--- config.mk ---
export PLATFORM = ihp-sg13g2
export DESIGN_NAME = fifo_pkt_reader
export DESIGN_NICKNAME = d
export VERILOG_FILES = /design/src/rtl/fifo_rd_pkg.sv /design/src/rtl/fifo_skid2.sv /design/src/rtl/fifo_pkt_reader.sv
export SDC_FILE = /design/constraint.sdc
export NUM_CORES = 1
export LEC_CHECK = 0
export ABC_AREA = 1
export BUFFER_PORTS_ARGS = -buffer_cell sg13g2_buf_2
export CAP_MARGIN = 20
export CORE_ASPECT_RATIO = 0.8
export CORE_MARGIN = 24
export CORE_UTILIZATION = 62
export CTS_CLUSTER_SIZE = 8
export DETAILED_ROUTE_END_ITERATION = 10
export MAX_ROUTING_LAYER = Metal4
export PLACE_DENSITY = 0.88
export SYNTH_ARGS = -nofsm -noshare
export SYNTH_HDL_FRONTEND = slang
export SYNTH_HIERARCHICAL = 1
export SYNTH_SLANG_ARGS = --single-unit
--- constraint.sdc ---
create_clock -name clk -period 4.32 [get_ports clk]
set_clock_uncertainty 0.1 [all_clocks]
set_input_delay 0.432 -clock clk [delete_from_list [all_inputs] [get_ports clk]]
set_output_delay 0.432 -clock clk [all_outputs]
set_load 0.05 [all_outputs]
--- src/rtl/fifo_rd_pkg.sv ---
// Shared types and constants for the packet-framed FIFO read path.
package fifo_rd_pkg;

  localparam int unsigned LEN_LSB  = 0;
  localparam int unsigned BUF_CNT_W = 2;

  typedef enum logic {
    IDLE = 1'b0,
    DATA = 1'b1
  } rd_state_e;

  typedef struct packed {
    logic sop;
    logic eop;
  } frame_flags_t;

  // True when one more read may be issued without overrunning the 2-entry buffer.
  function automatic logic has_room(input logic [BUF_CNT_W-1:0] cnt,
                                    input logic pending,
                                    input logic pop);
    logic [2:0] used;
    used = 3'(cnt) + 3'(pending);
    return (used - 3'(pop)) < 3'd2;
  endfunction

endpackage

--- src/rtl/fifo_skid2.sv ---
// Two-entry {data, sop, eop} buffer; head entry is always presented on the outputs.
module fifo_skid2
  import fifo_rd_pkg::*;
#(
  parameter int unsigned W = 32
) (
  input  logic                 clk,
  input  logic                 rst,
  input  logic                 wr,
  input  logic [W-1:0]         wr_data,
  input  logic                 wr_sop,
  input  logic                 wr_eop,
  input  logic                 pop,
  output logic                 head_valid,
  output logic [W-1:0]         head_data,
  output logic                 head_sop,
  output logic                 head_eop,
  output logic [BUF_CNT_W-1:0] count,
  output logic [BUF_CNT_W-1:0] count_next
);

  logic [W-1:0]         head_data_q, head_data_d;
  logic [W-1:0]         tail_data_q, tail_data_d;
  frame_flags_t         head_flg_q, head_flg_d;
  frame_flags_t         tail_flg_q, tail_flg_d;
  frame_flags_t         wr_flg;
  logic [BUF_CNT_W-1:0] cnt_q, cnt_d;
  logic                 valid_q, valid_d;

  // Shift-style buffer: head is the egress word, tail refills head on pop.
  always_comb begin
    head_data_d = head_data_q;
    tail_data_d = tail_data_q;
    head_flg_d  = head_flg_q;
    tail_flg_d  = tail_flg_q;
    cnt_d       = cnt_q;
    wr_flg      = '{sop: wr_sop, eop: wr_eop};

    case (cnt_q)
      2'd0: begin
        if (wr) begin
          head_data_d = wr_data;
          head_flg_d  = wr_flg;
          cnt_d       = 2'd1;
        end
      end
      2'd1: begin
        if (wr && pop) begin
          head_data_d = wr_data;
          head_flg_d  = wr_flg;
        end else if (pop) begin
          cnt_d = 2'd0;
        end else if (wr) begin
          tail_data_d = wr_data;
          tail_flg_d  = wr_flg;
          cnt_d       = 2'd2;
        end
      end
      default: begin
        if (pop) begin
          head_data_d = tail_data_q;
          head_flg_d  = tail_flg_q;
          if (wr) begin
            tail_data_d = wr_data;
            tail_flg_d  = wr_flg;
          end else begin
            cnt_d = 2'd1;
          end
        end
      end
    endcase

    valid_d = (cnt_d != 2'd0);
  end

  always_ff @(posedge clk) begin
    if (rst) begin
      head_data_q <= '0;
      tail_data_q <= '0;
      head_flg_q  <= '0;
      tail_flg_q  <= '0;
      cnt_q       <= '0;
      valid_q     <= 1'b0;
    end else begin
      head_data_q <= head_data_d;
      tail_data_q <= tail_data_d;
      head_flg_q  <= head_flg_d;
      tail_flg_q  <= tail_flg_d;
      cnt_q       <= cnt_d;
      valid_q     <= valid_d;
    end
  end

  assign head_valid = valid_q;
  assign head_data  = head_data_q;
  assign head_sop   = head_flg_q.sop;
  assign head_eop   = head_flg_q.eop;
  assign count      = cnt_q;
  assign count_next = cnt_d;

endmodule

--- src/rtl/fifo_pkt_reader.sv ---
// Drains header+payload packets from fifo_top onto a valid/ready egress with sop/eop framing.
module fifo_pkt_reader
  import fifo_rd_pkg::*;
#(
  parameter int unsigned W_WIDTH = 32,
  parameter int unsigned LEN_W   = 8,
  parameter int unsigned CNT_W   = 16
) (
  input  logic               clk,
  input  logic               rst,
  input  logic               rd_enable,
  output logic               fifo_en,
  output logic               fifo_rd_en,
  input  logic               fifo_empty,
  input  logic [W_WIDTH-1:0] fifo_data,
  output logic               out_valid,
  input  logic               out_ready,
  output logic [W_WIDTH-1:0] out_data,
  output logic               out_sop,
  output logic               out_eop,
  output logic               busy,
  output logic [CNT_W-1:0]   pkt_cnt
);

  rd_state_e            state_q, state_d;
  logic [LEN_W-1:0]     remaining_q, remaining_d;
  logic [LEN_W-1:0]     len_c;
  logic                 rd_pending_q, rd_pending_d;
  logic                 fifo_en_q;
  logic [CNT_W-1:0]     pkt_cnt_q, pkt_cnt_d;
  logic                 busy_q, busy_d;
  logic                 pop_c;
  logic                 cap_sop_c, cap_eop_c;
  logic [BUF_CNT_W-1:0] buf_cnt, buf_cnt_next;

  assign pop_c      = out_valid & out_ready;
  assign fifo_rd_en = rd_enable & ~fifo_empty & has_room(buf_cnt, rd_pending_q, pop_c);
  assign len_c      = fifo_data[LEN_LSB +: LEN_W];

  // Framing advances on capture of the returning FIFO word, not on egress.
  always_comb begin
    state_d      = state_q;
    remaining_d  = remaining_q;
    cap_sop_c    = 1'b0;
    cap_eop_c    = 1'b0;
    rd_pending_d = fifo_rd_en;

    if (rd_pending_q) begin
      if (state_q == IDLE) begin
        cap_sop_c = 1'b1;
        if (len_c == '0) begin
          cap_eop_c = 1'b1;
        end else begin
          remaining_d = len_c;
          state_d     = DATA;
        end
      end else begin
        remaining_d = remaining_q - LEN_W'(1);
        if (remaining_q == LEN_W'(1)) begin
          cap_eop_c = 1'b1;
          state_d   = IDLE;
        end
      end
    end

    pkt_cnt_d = pkt_cnt_q + CNT_W'(pop_c & out_eop);
    busy_d    = (state_d == DATA) | (buf_cnt_next != '0) | rd_pending_d;
  end

  always_ff @(posedge clk) begin
    if (rst) begin
      state_q      <= IDLE;
      remaining_q  <= '0;
      rd_pending_q <= 1'b0;
      fifo_en_q    <= 1'b0;
      pkt_cnt_q    <= '0;
      busy_q       <= 1'b0;
    end else begin
      state_q      <= state_d;
      remaining_q  <= remaining_d;
      rd_pending_q <= rd_pending_d;
      fifo_en_q    <= rd_enable;
      pkt_cnt_q    <= pkt_cnt_d;
      busy_q       <= busy_d;
    end
  end

  // Reset on the buffer also drops any word whose read was in flight.
  fifo_skid2 #(
    .W (W_WIDTH)
  ) u_skid (
    .clk        (clk),
    .rst        (rst),
    .wr         (rd_pending_q),
    .wr_data    (fifo_data),
    .wr_sop     (cap_sop_c),
    .wr_eop     (cap_eop_c),
    .pop        (pop_c),
    .head_valid (out_valid),
    .head_data  (out_data),
    .head_sop   (out_sop),
    .head_eop   (out_eop),
    .count      (buf_cnt),
    .count_next (buf_cnt_next)
  );

  assign fifo_en = fifo_en_q;
  assign busy    = busy_q;
  assign pkt_cnt = pkt_cnt_q;

endmodule

* Word-level counts from Yosys, hierarchy flattened *
Index checks and enable logic that the tools add are counted.
Widths: inputs -> output; s select.

word-level totals
  bits in registers = 99
  input bits = 37
  output and inout port bits = 54
  word-level logic and storage cells = 80

operators by class
  add/subtract/negate cells = 4
  order comparisons = 1
  equality and inequality tests = 7
  muxes and demuxes = 37
  bitwise logic cells = 8
  reductions and logical operators = 9

operator list
  operator             number
  $mux 32              7
  $pmux 32 s2          2
  $mux 2               13
  $add 16x1->16        1
  $mux 8               2
  $pmux 2 s2           3
  $mux 1               10
  $eq 8x1->1 const B   1
  $logic_not 8->1      1
  $ne 2x2->1 const B   4
  $sub 8x1->8 const B  1
  $and 1x1->1          4
  $reduce_and 4->1     1
  $reduce_bool 2->1    2
  $add 2x1->3          1
  $lt 3x2->1 const B   1
  $reduce_and 3->1     1
  $reduce_bool 3->1    1
  $sub 3x1->3          1
  $eq 2x1->1 const B   1
  $logic_not 2->1      1
  $ne 2x1->1 const B   1
  $not 1->1            2
  $or 1x1->1           2
  other kinds (2)      2

* Logic depth before layout (Yosys ltp) *
Gate-level depths: netlist of the first run.

  depth in word-level cells = 8
  mapped depth = 11
  depth with buffers taken out = 11

* By module *
Netlist of the first run, hierarchy kept.

modules (own cells, without submodules)
  module           instances  cells an instance  area an instance (um^2)  sequential area each (um^2)
  fifo_skid2       1          576                7,457.2                  3,478.2
  fifo_pkt_reader  1          173                2,585.5                  1,371.7

* Worst setup path before layout of the first run *
OpenSTA, ideal clock, no wires.

  kind = input port to output port
  start = input port out_ready
  end = output port fifo_rd_en
  arrival = 1,413 ps
  required time = 3,788 ps
  path slack = 2,375 ps
  stages = 4
  buffers on the path = 0
  path through = nand2_2 > nor3_1 > xor2_1 > nor4_1

between the ends
  longest elaborated chain between the ends = 4

RTL lines
  element      line                   RTL
  from (decl)  fifo_pkt_reader.sv:17  input logic out_ready,
  $and 1x1->1  fifo_pkt_reader.sv:36  assign pop_c = out_valid & out_ready;
  $sub 3x1->3  fifo_rd_pkg.sv:23      return (used - 3'(pop)) < 3'd2;
  $lt 3x2->1   fifo_rd_pkg.sv:23
  $and 1x1->1  fifo_pkt_reader.sv:37  assign fifo_rd_en = rd_enable & ~fifo_empty & has_room(buf_cnt, rd_pending_q, pop_c);
  to (decl)    fifo_pkt_reader.sv:13  output logic fifo_rd_en,

No other way between the ends.

* Final worst setup path of the first run *
  start = register u_skid.head_flg_q, in the netlist u_skid/head_eop
  end = register pkt_cnt_q[15], in the netlist pkt_cnt[15]

between the ends
  longest elaborated chain between the ends = 2

RTL lines
  element                 line                   RTL
  from (decl)             fifo_skid2.sv:24       frame_flags_t head_flg_q, head_flg_d;
  from (signal assigned)  fifo_skid2.sv:87       head_flg_q <= head_flg_d;
  $and 1x1->1             fifo_pkt_reader.sv:66  pkt_cnt_d = pkt_cnt_q + CNT_W'(pop_c & out_eop);
  $add 16x1->16           fifo_pkt_reader.sv:66
  to (signal assigned)    fifo_pkt_reader.sv:83  pkt_cnt_q <= pkt_cnt_d;
  to (decl)               fifo_pkt_reader.sv:30  logic [CNT_W-1:0] pkt_cnt_q, pkt_cnt_d;

No other way between the ends.
A chain may end at the register's enable or synchronous reset.

==> impl_metrics.tcl, run 1 <==
set metrics [dict create \
    drv_slew 0 \
    seq_power_share_pct 56.3 \
    nets 1001 \
    boundaryPins 91 \
    finalCritPeriodShare_pct 44.4 \
    dp_hpwl_um 14900 \
    core-area_um2 15600 \
    critPathArrivalTime_ns 1.99 \
    final_common_cell "nand2_1" \
    cts_made_buffers 17 \
    p_int_mw 1.89 \
    yosysSeqAreaShare_pct 48.3 \
    first_iter_violations 287 \
    clock.fmax_mhz 521 \
    grt_use_total_pct 11.7 \
    clk_pin_slew_ns 0.03 \
    powerDensity_nw_per_um2 188 \
    grt_pass1_wl_um 30800 \
    die_width_um 190 \
    max_cap_viol_count 0 \
    vias 4960 \
    synth-seq-cells 99 \
    hold_path.class "input port to flip-flop" \
    htreeDepth 4 \
    drive_gt1_share_pct 12.3 \
    rows 29 \
    ir_drop_mv 3.53 \
    rsz0062_at_grt "false" \
    synth_area_um2 10000 \
    nFillCells 715 \
    cp_data_required_time_ns 4.40 \
    multi_input_area_um2 3810 \
    timing.critical_path.to_type "flip-flop" \
    leakagePower_nw 281 \
    failed_checks "fanout limit" \
    drc_errors 0 \
    worst_slew_margin_rel_pct 86.2 \
    tns_ns 0 \
    antennaDiodeCount 0 \
    taps 0 \
    cts_tree "built" \
    layout.cells.most_common_list "nand2_1 (191), inv_1 (153), dfrbpq_1 (99), tiehi (99), nor2_1 (96)" \
    pwr-share-comb_pct 6.8 \
    antenna_found_initial 0 \
    fp.dieH_um 162 \
    tightest_slew_ns 0.345 \
    setup_viol 0 \
    hold_viol_final 0 \
    first_pass_iters 4 \
    grt_start_max_net_pins 17 \
    avgSynthCellArea_um2 13.4 \
    clockRootBuffer "buf_8" \
    p_sw_uw 399 \
    syn_to_final_growth_pct 20.9 \
    finalCriticalPeriod_ns 1.92 \
    place_congestion 0.646 \
    clk_path_buf_depth 2 \
    cts_sinks 99 \
    yosys.cell_types.count 30 \
    wl_per_cell_um 19.2 \
    p_sw_share_pct 17.4 \
    cp-start-kind "flip-flop" \
    io_buffers 90 \
    initial_core_util_pct 64.5 \
    synthCells 749 \
    drv_fanout 1 \
    fin_util_pct 78.0 \
    path_class "flip-flop to flip-flop" \
    dieArea_um2 30800 \
    cp_max_fo 4 \
    postCtsHoldBufs 0 \
    ant_nets 0 \
    yosys_warnings 4 \
    reg2reg_slack_ns 2.40 \
    drt-total-wl_um 18800 \
    insertion_delay_ns 0.29 \
    p_clk_share_pct 36.9 \
    ctsResizeCount 0 \
    seq_area_um2 4850 \
    grt_overflow 0 \
    status "complete, but fails checks" \
    grt_pass1_vias 4933 \
    postCtsSetupBuffers 0 \
    vias_per_cell 5.09 \
]
## registers in the layout, indices dropped and copies added, names as in the netlist, 2 cells and up
register	count
remaining_q	8
u_skid/tail_flg_q	2
u_skid/tail_data_q	32
u_skid/count	2
pkt_cnt	16
u_skid/head_data	32
## path summary, 6_finish.rpt
path	start	to	cells past startpoint
setup reg to reg	u_skid/head_eop	pkt_cnt[15]	11
hold / removal	rd_enable	fifo_en	3
setup / recovery	u_skid/head_eop	pkt_cnt[15]	11
hold reg to reg	pkt_cnt[4]	pkt_cnt[4]	2
## routing by layer
metal / up-vias / global-route usage, % / wire length [µm]
Metal3: 143 / 11.5 / 7200
Metal4: 0 / 0.174 / 616
Metal2: 2147 / 23.4 / 10900
Metal5: - / - / 0
Metal1: 2670 / - / -
## critical path, stage by stage (launching register included)
cell      delay [ns]
dfrbpq_1        0.23
inv_1           0.06
nor3_2          0.15
nand4_1         0.21
nor3_2          0.16
nand3_1         0.18
nor3_2          0.16
nand3_1         0.17
nor3_2          0.17
nand2_2         0.09
nand2b_2        0.04
nor2b_2         0.09
## Yosys cell counts
| cell | n | area [µm²] |
|---|---|---|
| nor2_1 | 96 | 697 |
| o21ai_1 | 45 | 408 |
| tiehi | 2 | 14.5 |
| inv_2 | 2 | 14.5 |
| buf_8 | 14 | 330 |
| nor3_1 | 19 | 172 |
| buf_16 | 1 | 45.4 |
| nand2_1 | 191 | 1390 |
| a21oi_1 | 12 | 109 |
| inv_1 | 140 | 762 |
| and3_1 | 1 | 12.7 |
| nor2b_2 | 1 | 12.7 |
| and4_1 | 1 | 14.5 |
| nor3_2 | 4 | 65.3 |
| nand2b_2 | 1 | 14.5 |
| nand2b_1 | 2 | 18.1 |
| xor2_1 | 1 | 14.5 |
| a21o_1 | 1 | 12.7 |
| nor2b_1 | 38 | 345 |
| a221oi_1 | 3 | 43.5 |
| buf_4 | 4 | 58.1 |
| buf_1 | 14 | 102 |
| or4_1 | 1 | 14.5 |
| buf_2 | 6 | 54.4 |
| nor4_1 | 4 | 43.5 |
| and2_1 | 1 | 9.07 |
| nand2_2 | 5 | 54.4 |
| dfrbpq_1 | 99 | 4850 |
| nand4_1 | 1 | 10.9 |
| nand3_1 | 39 | 354 |
## power groups by stage
stage | Clock, mW | Sequential, mW | Combinational, mW
floorplan | 0 | 1.33 | 0.0813
global placement | 0 | 1.30 | 0.147
detailed placement | 0 | 1.30 | 0.152
CTS | 0.856 | 1.29 | 0.153
global route | 0.892 | 1.29 | 0.173
finish | 0.843 | 1.29 | 0.155
## cell type report
class / instances / share of cell area (%)
flip-flops and latches: 99 / 39.9
clock buffers: 17 / 6.17
multi-input cells: 467 / 31.4
tie cells: 99 / 5.92
repair buffers: 138 / 9.59
clock inverters: 13 / 0.583
inverters: 142 / 6.40
## per-stage QoR
stage	hold WS [ns]	area [µm²]	total power [mW]	worst slack [ns]	std cells
final	0.203	12100	2.29	2.40	975
after global routing	0.193	12100	2.36	2.20	975
after CTS	0.192	12100	2.30	2.40	975
after detailed placement	0.209	11300	1.45	2.16	945
after global placement	0.201	11300	1.45	2.27	945
after floorplan	0.183	10700	1.41	2.38	846
## cell families after synthesis
| family | share of synthesized area [%] |
|---|---|
| AO/OA/AOI/OAI | 5.71 |
| AND/OR/NAND/NOR | 32.1 |
| buffers and inverters | 13.6 |
| other | 0.145 |
| XOR/XNOR | 0.145 |
| flip-flops | 48.3 |
(Power assumes the default switching activity.)
==> run 2, diff against run 1 <==
--- a/config.mk
+++ b/config.mk
@@ -5,16 +5,16 @@
 export SDC_FILE = /design/constraint.sdc
 export NUM_CORES = 1
 export LEC_CHECK = 0
-export ABC_AREA = 1
+export ABC_AREA = 0
 export BUFFER_PORTS_ARGS = -buffer_cell sg13g2_buf_2
 export CAP_MARGIN = 20
 export CORE_ASPECT_RATIO = 0.8
 export CORE_MARGIN = 24
-export CORE_UTILIZATION = 62
+export CORE_UTILIZATION = 52
 export CTS_CLUSTER_SIZE = 8
 export DETAILED_ROUTE_END_ITERATION = 10
 export MAX_ROUTING_LAYER = Metal4
-export PLACE_DENSITY = 0.88
+export PLACE_DENSITY = 0.78
 export SYNTH_ARGS = -nofsm -noshare
 export SYNTH_HDL_FRONTEND = slang
 export SYNTH_HIERARCHICAL = 1
==> constraint.sdc (replaced) <==
create_clock -name clk -period 1.65 [get_ports clk]
set_clock_uncertainty 0.1 [all_clocks]
set_input_delay 0.165 -clock clk [delete_from_list [all_inputs] [get_ports clk]]
set_output_delay 0.165 -clock clk [all_outputs]
set_load 0.05 [all_outputs]
==> impl_metrics.tcl, run 2 <==
set metrics [dict create \
    status "complete, but fails checks" \
    failed_checks "fanout limit" \
    boundaryPins 91 \
    reg2reg_slack_ns 0.17 \
    vias_per_cell 5.37 \
    r2r-end "pkt_cnt[10]" \
    leakagePower_nw 474 \
    holdPathStages 3 \
    dp_hpwl_um 14600 \
    drt-total-wl_um 18600 \
    crit_chain "buf_1, or2_1, o21ai_1, a221oi_1, buf_4" \
    yosys_warnings 4 \
    vias 4374 \
    synth.area.top_cells "dfrbpq_1 (48%), mux2_1 (13%), nor2b_1 (9.8%)" \
    rsz0062_at_grt "false" \
    initial_core_util_pct 53.5 \
    htreeDepth 4 \
    placed_cell_area_um2 11400 \
    drive_gt1_share_pct 15.1 \
    metal3_length_um 7780 \
    drv_fanout 1 \
    finalCritPeriodShare_pct 90.9 \
    pwr-share-comb_pct 6.9 \
    multi_input_area_um2 4520 \
    path_class "flip-flop to output pin" \
    tns_ns 0 \
    clk_pin_slew_ns 0.03 \
    r2r-start "pkt_cnt[0]" \
    hold_path.class "input port to flip-flop" \
    first_iter_violations 272 \
    avgSynthCellArea_um2 17.5 \
    cp_data_required_time_ns 1.38 \
    synth_area_um2 10000 \
    yosysTopAreaCell "dfrbpq_1" \
    hp-start "fifo_data[9]" \
    design_area_um2 12300 \
    yosysSeqAreaShare_pct 48.3 \
    core-area_um2 18800 \
    timing.critical_path.to_type "output pin" \
    p_clk_share_pct 37.1 \
    max_stage_delay_ns 0.24 \
    wl_per_cell_um 22.9 \
    clockRootBuffer "buf_8" \
    rows 32 \
    syn_to_final_growth_pct 22.5 \
    cts_made_buffers 17 \
    grt_start_max_net_pins 17 \
    crit_slowest_cell "dfrbpq_1" \
    place_congestion 0.639 \
    insertion_delay_ns 0.30 \
    wl_metal2_um 10600 \
    antenna_found_initial 0 \
    nFillCells 946 \
    grt_pass1_wl_um 29500 \
    seq_power_share_pct 56.0 \
    drc_errors 0 \
    synth_most_common_cell "nor2b_1" \
    worst_slew_margin_rel_pct 88.9 \
    wl_metal4_um 304 \
    ir_drop_mv 7.74 \
    ys.flop_type "dfrbpq_1" \
    grt_overflow 0 \
    fp.dieH_um 172 \
    cp-start-kind "flip-flop" \
    grt_pass1_vias 4630 \
    powerDensity_nw_per_um2 485 \
    p_sw_mw 1.00 \
    cts_tree "built" \
    tightest_slew_ns 0.278 \
    drv_slew 0 \
    final_common_cell "nor2b_1" \
    finalCriticalPeriod_ns 1.50 \
    p_sw_share_pct 16.8 \
    yosys.cell_types.count 30 \
    antennaDiodeCount 0 \
    synth_top_area_share_pct 48.3 \
    cts_sinks 99 \
    r2r_cells 6 \
    cp_max_fo 7 \
    ant_nets 0 \
    setup_viol 0 \
    grt_use_total_pct 10.2 \
    first_pass_iters 4 \
    hold_viol_final 0 \
    layout.cells.most_common_list "nor2b_1 (108), tiehi (99), dfrbpq_1 (98)" \
    nets 841 \
    min_to "u_skid/tail_data_q[9]" \
    ys_top_cells_by_count "nor2b_1 (108), dfrbpq_1 (99), mux2_1 (72)" \
    io_buffers 90 \
    clk_path_buf_depth 2 \
    seq_area_um2 4850 \
    synthCells 572 \
    die_width_um 203 \
    p_int_mw 4.96 \
    taps 0 \
    synth-seq-cells 99 \
    max_cap_viol_count 0 \
    dieArea_um2 35000 \
    critPathArrivalTime_ns 1.23 \
    clock.fmax_mhz 667 \
]
==> run 2: cell type report <==
cell class / instances / share of cell area, %
timing repair buffer: 155 / 10.8
clock inverter: 13 / 0.576
clock buffer: 17 / 6.10
tie: 99 / 5.85
multi-input combinational: 421 / 36.7
sequential: 99 / 39.5
inverter: 11 / 0.487
==> run 2: cells by family (layout without fill, tap and decap cells) <==
kind of cell              after synthesis  count (layout)  share of synthesized area (%)
AOI/OAI and AO/OA                      67              67                           6.18
xor gates and xnor gates               16              16                           2.31
muxes                                  72              72                           13.0
DFF                                    99              99                           48.3
buffers and inverters                  50             196                           6.53
other                                   2              99                          0.145
and+or+nand+nor                       266             266                           23.5
==> run 2: worst max-delay path, delay by kind of cell, from the launching register on <==
family          cells  cell delay [ns]
buf+inv             2             0.36
flops               1             0.24
compound gates      2             0.21
simple gates        1             0.12
==> run 2: worst max path at each step <==
stage                     depth (start not counted)          end               from
after global placement                            7  pkt_cnt[11]          out_ready
after CTS                                         5   fifo_rd_en       rd_pending_q
after detailed placement                          7  pkt_cnt[10]          out_ready
after floorplan                                   5         busy  u_skid/head_valid
after global routing                              5   fifo_rd_en       rd_pending_q
final                                             5   fifo_rd_en       rd_pending_q
==> run 2: per-layer routing <==
metal   up-vias  share of wire (%)  track usage, %
Metal5        -                  0               -
Metal4        0                1.6               0
Metal3       61                 42            11.1
Metal2     1980                 57            19.1
Metal1     2333                  -               -
==> run 2: power by group through the flow <==
stage                     logic, mW  registers [mW]  clock network [mW]
final                         0.410            3.34                2.22
after global routing          0.449            3.34                2.35
after CTS                     0.406            3.34                2.26
after detailed placement      0.402            3.37                   0
after global placement        0.392            3.37                   0
after floorplan               0.242            3.42                   0
==> run 2: stage by stage <==
| step | power, mW | util, % | hold slack (ns) | instances | setup WS (ns) |
|---|---|---|---|---|---|
| 6_report | 5.96 | 65.5 | 0.0375 | 815 | 0.150 |
| 5_1_grt | 6.14 | 65.5 | 0.0122 | 815 | 0.00566 |
| 4_1_cts | 6.00 | 65.5 | 0.0148 | 814 | 0.101 |
| 3_5_place_dp | 3.77 | 61.0 | 0.211 | 783 | 0.188 |
| 3_3_place_gp | 3.76 | 61.0 | 0.206 | 783 | 0.243 |
| 2_1_floorplan | 3.67 | - | 0.155 | 669 | 0.0502 |
==> run 2: what timing repair did <==
item / CTS / global route
setup endpoints to repair: 0 / 1
setup buffers: 0 / 1
hold endpoints to repair: 1 / 0
resized for setup: 0 / 1
hold buffers: 1 / 0
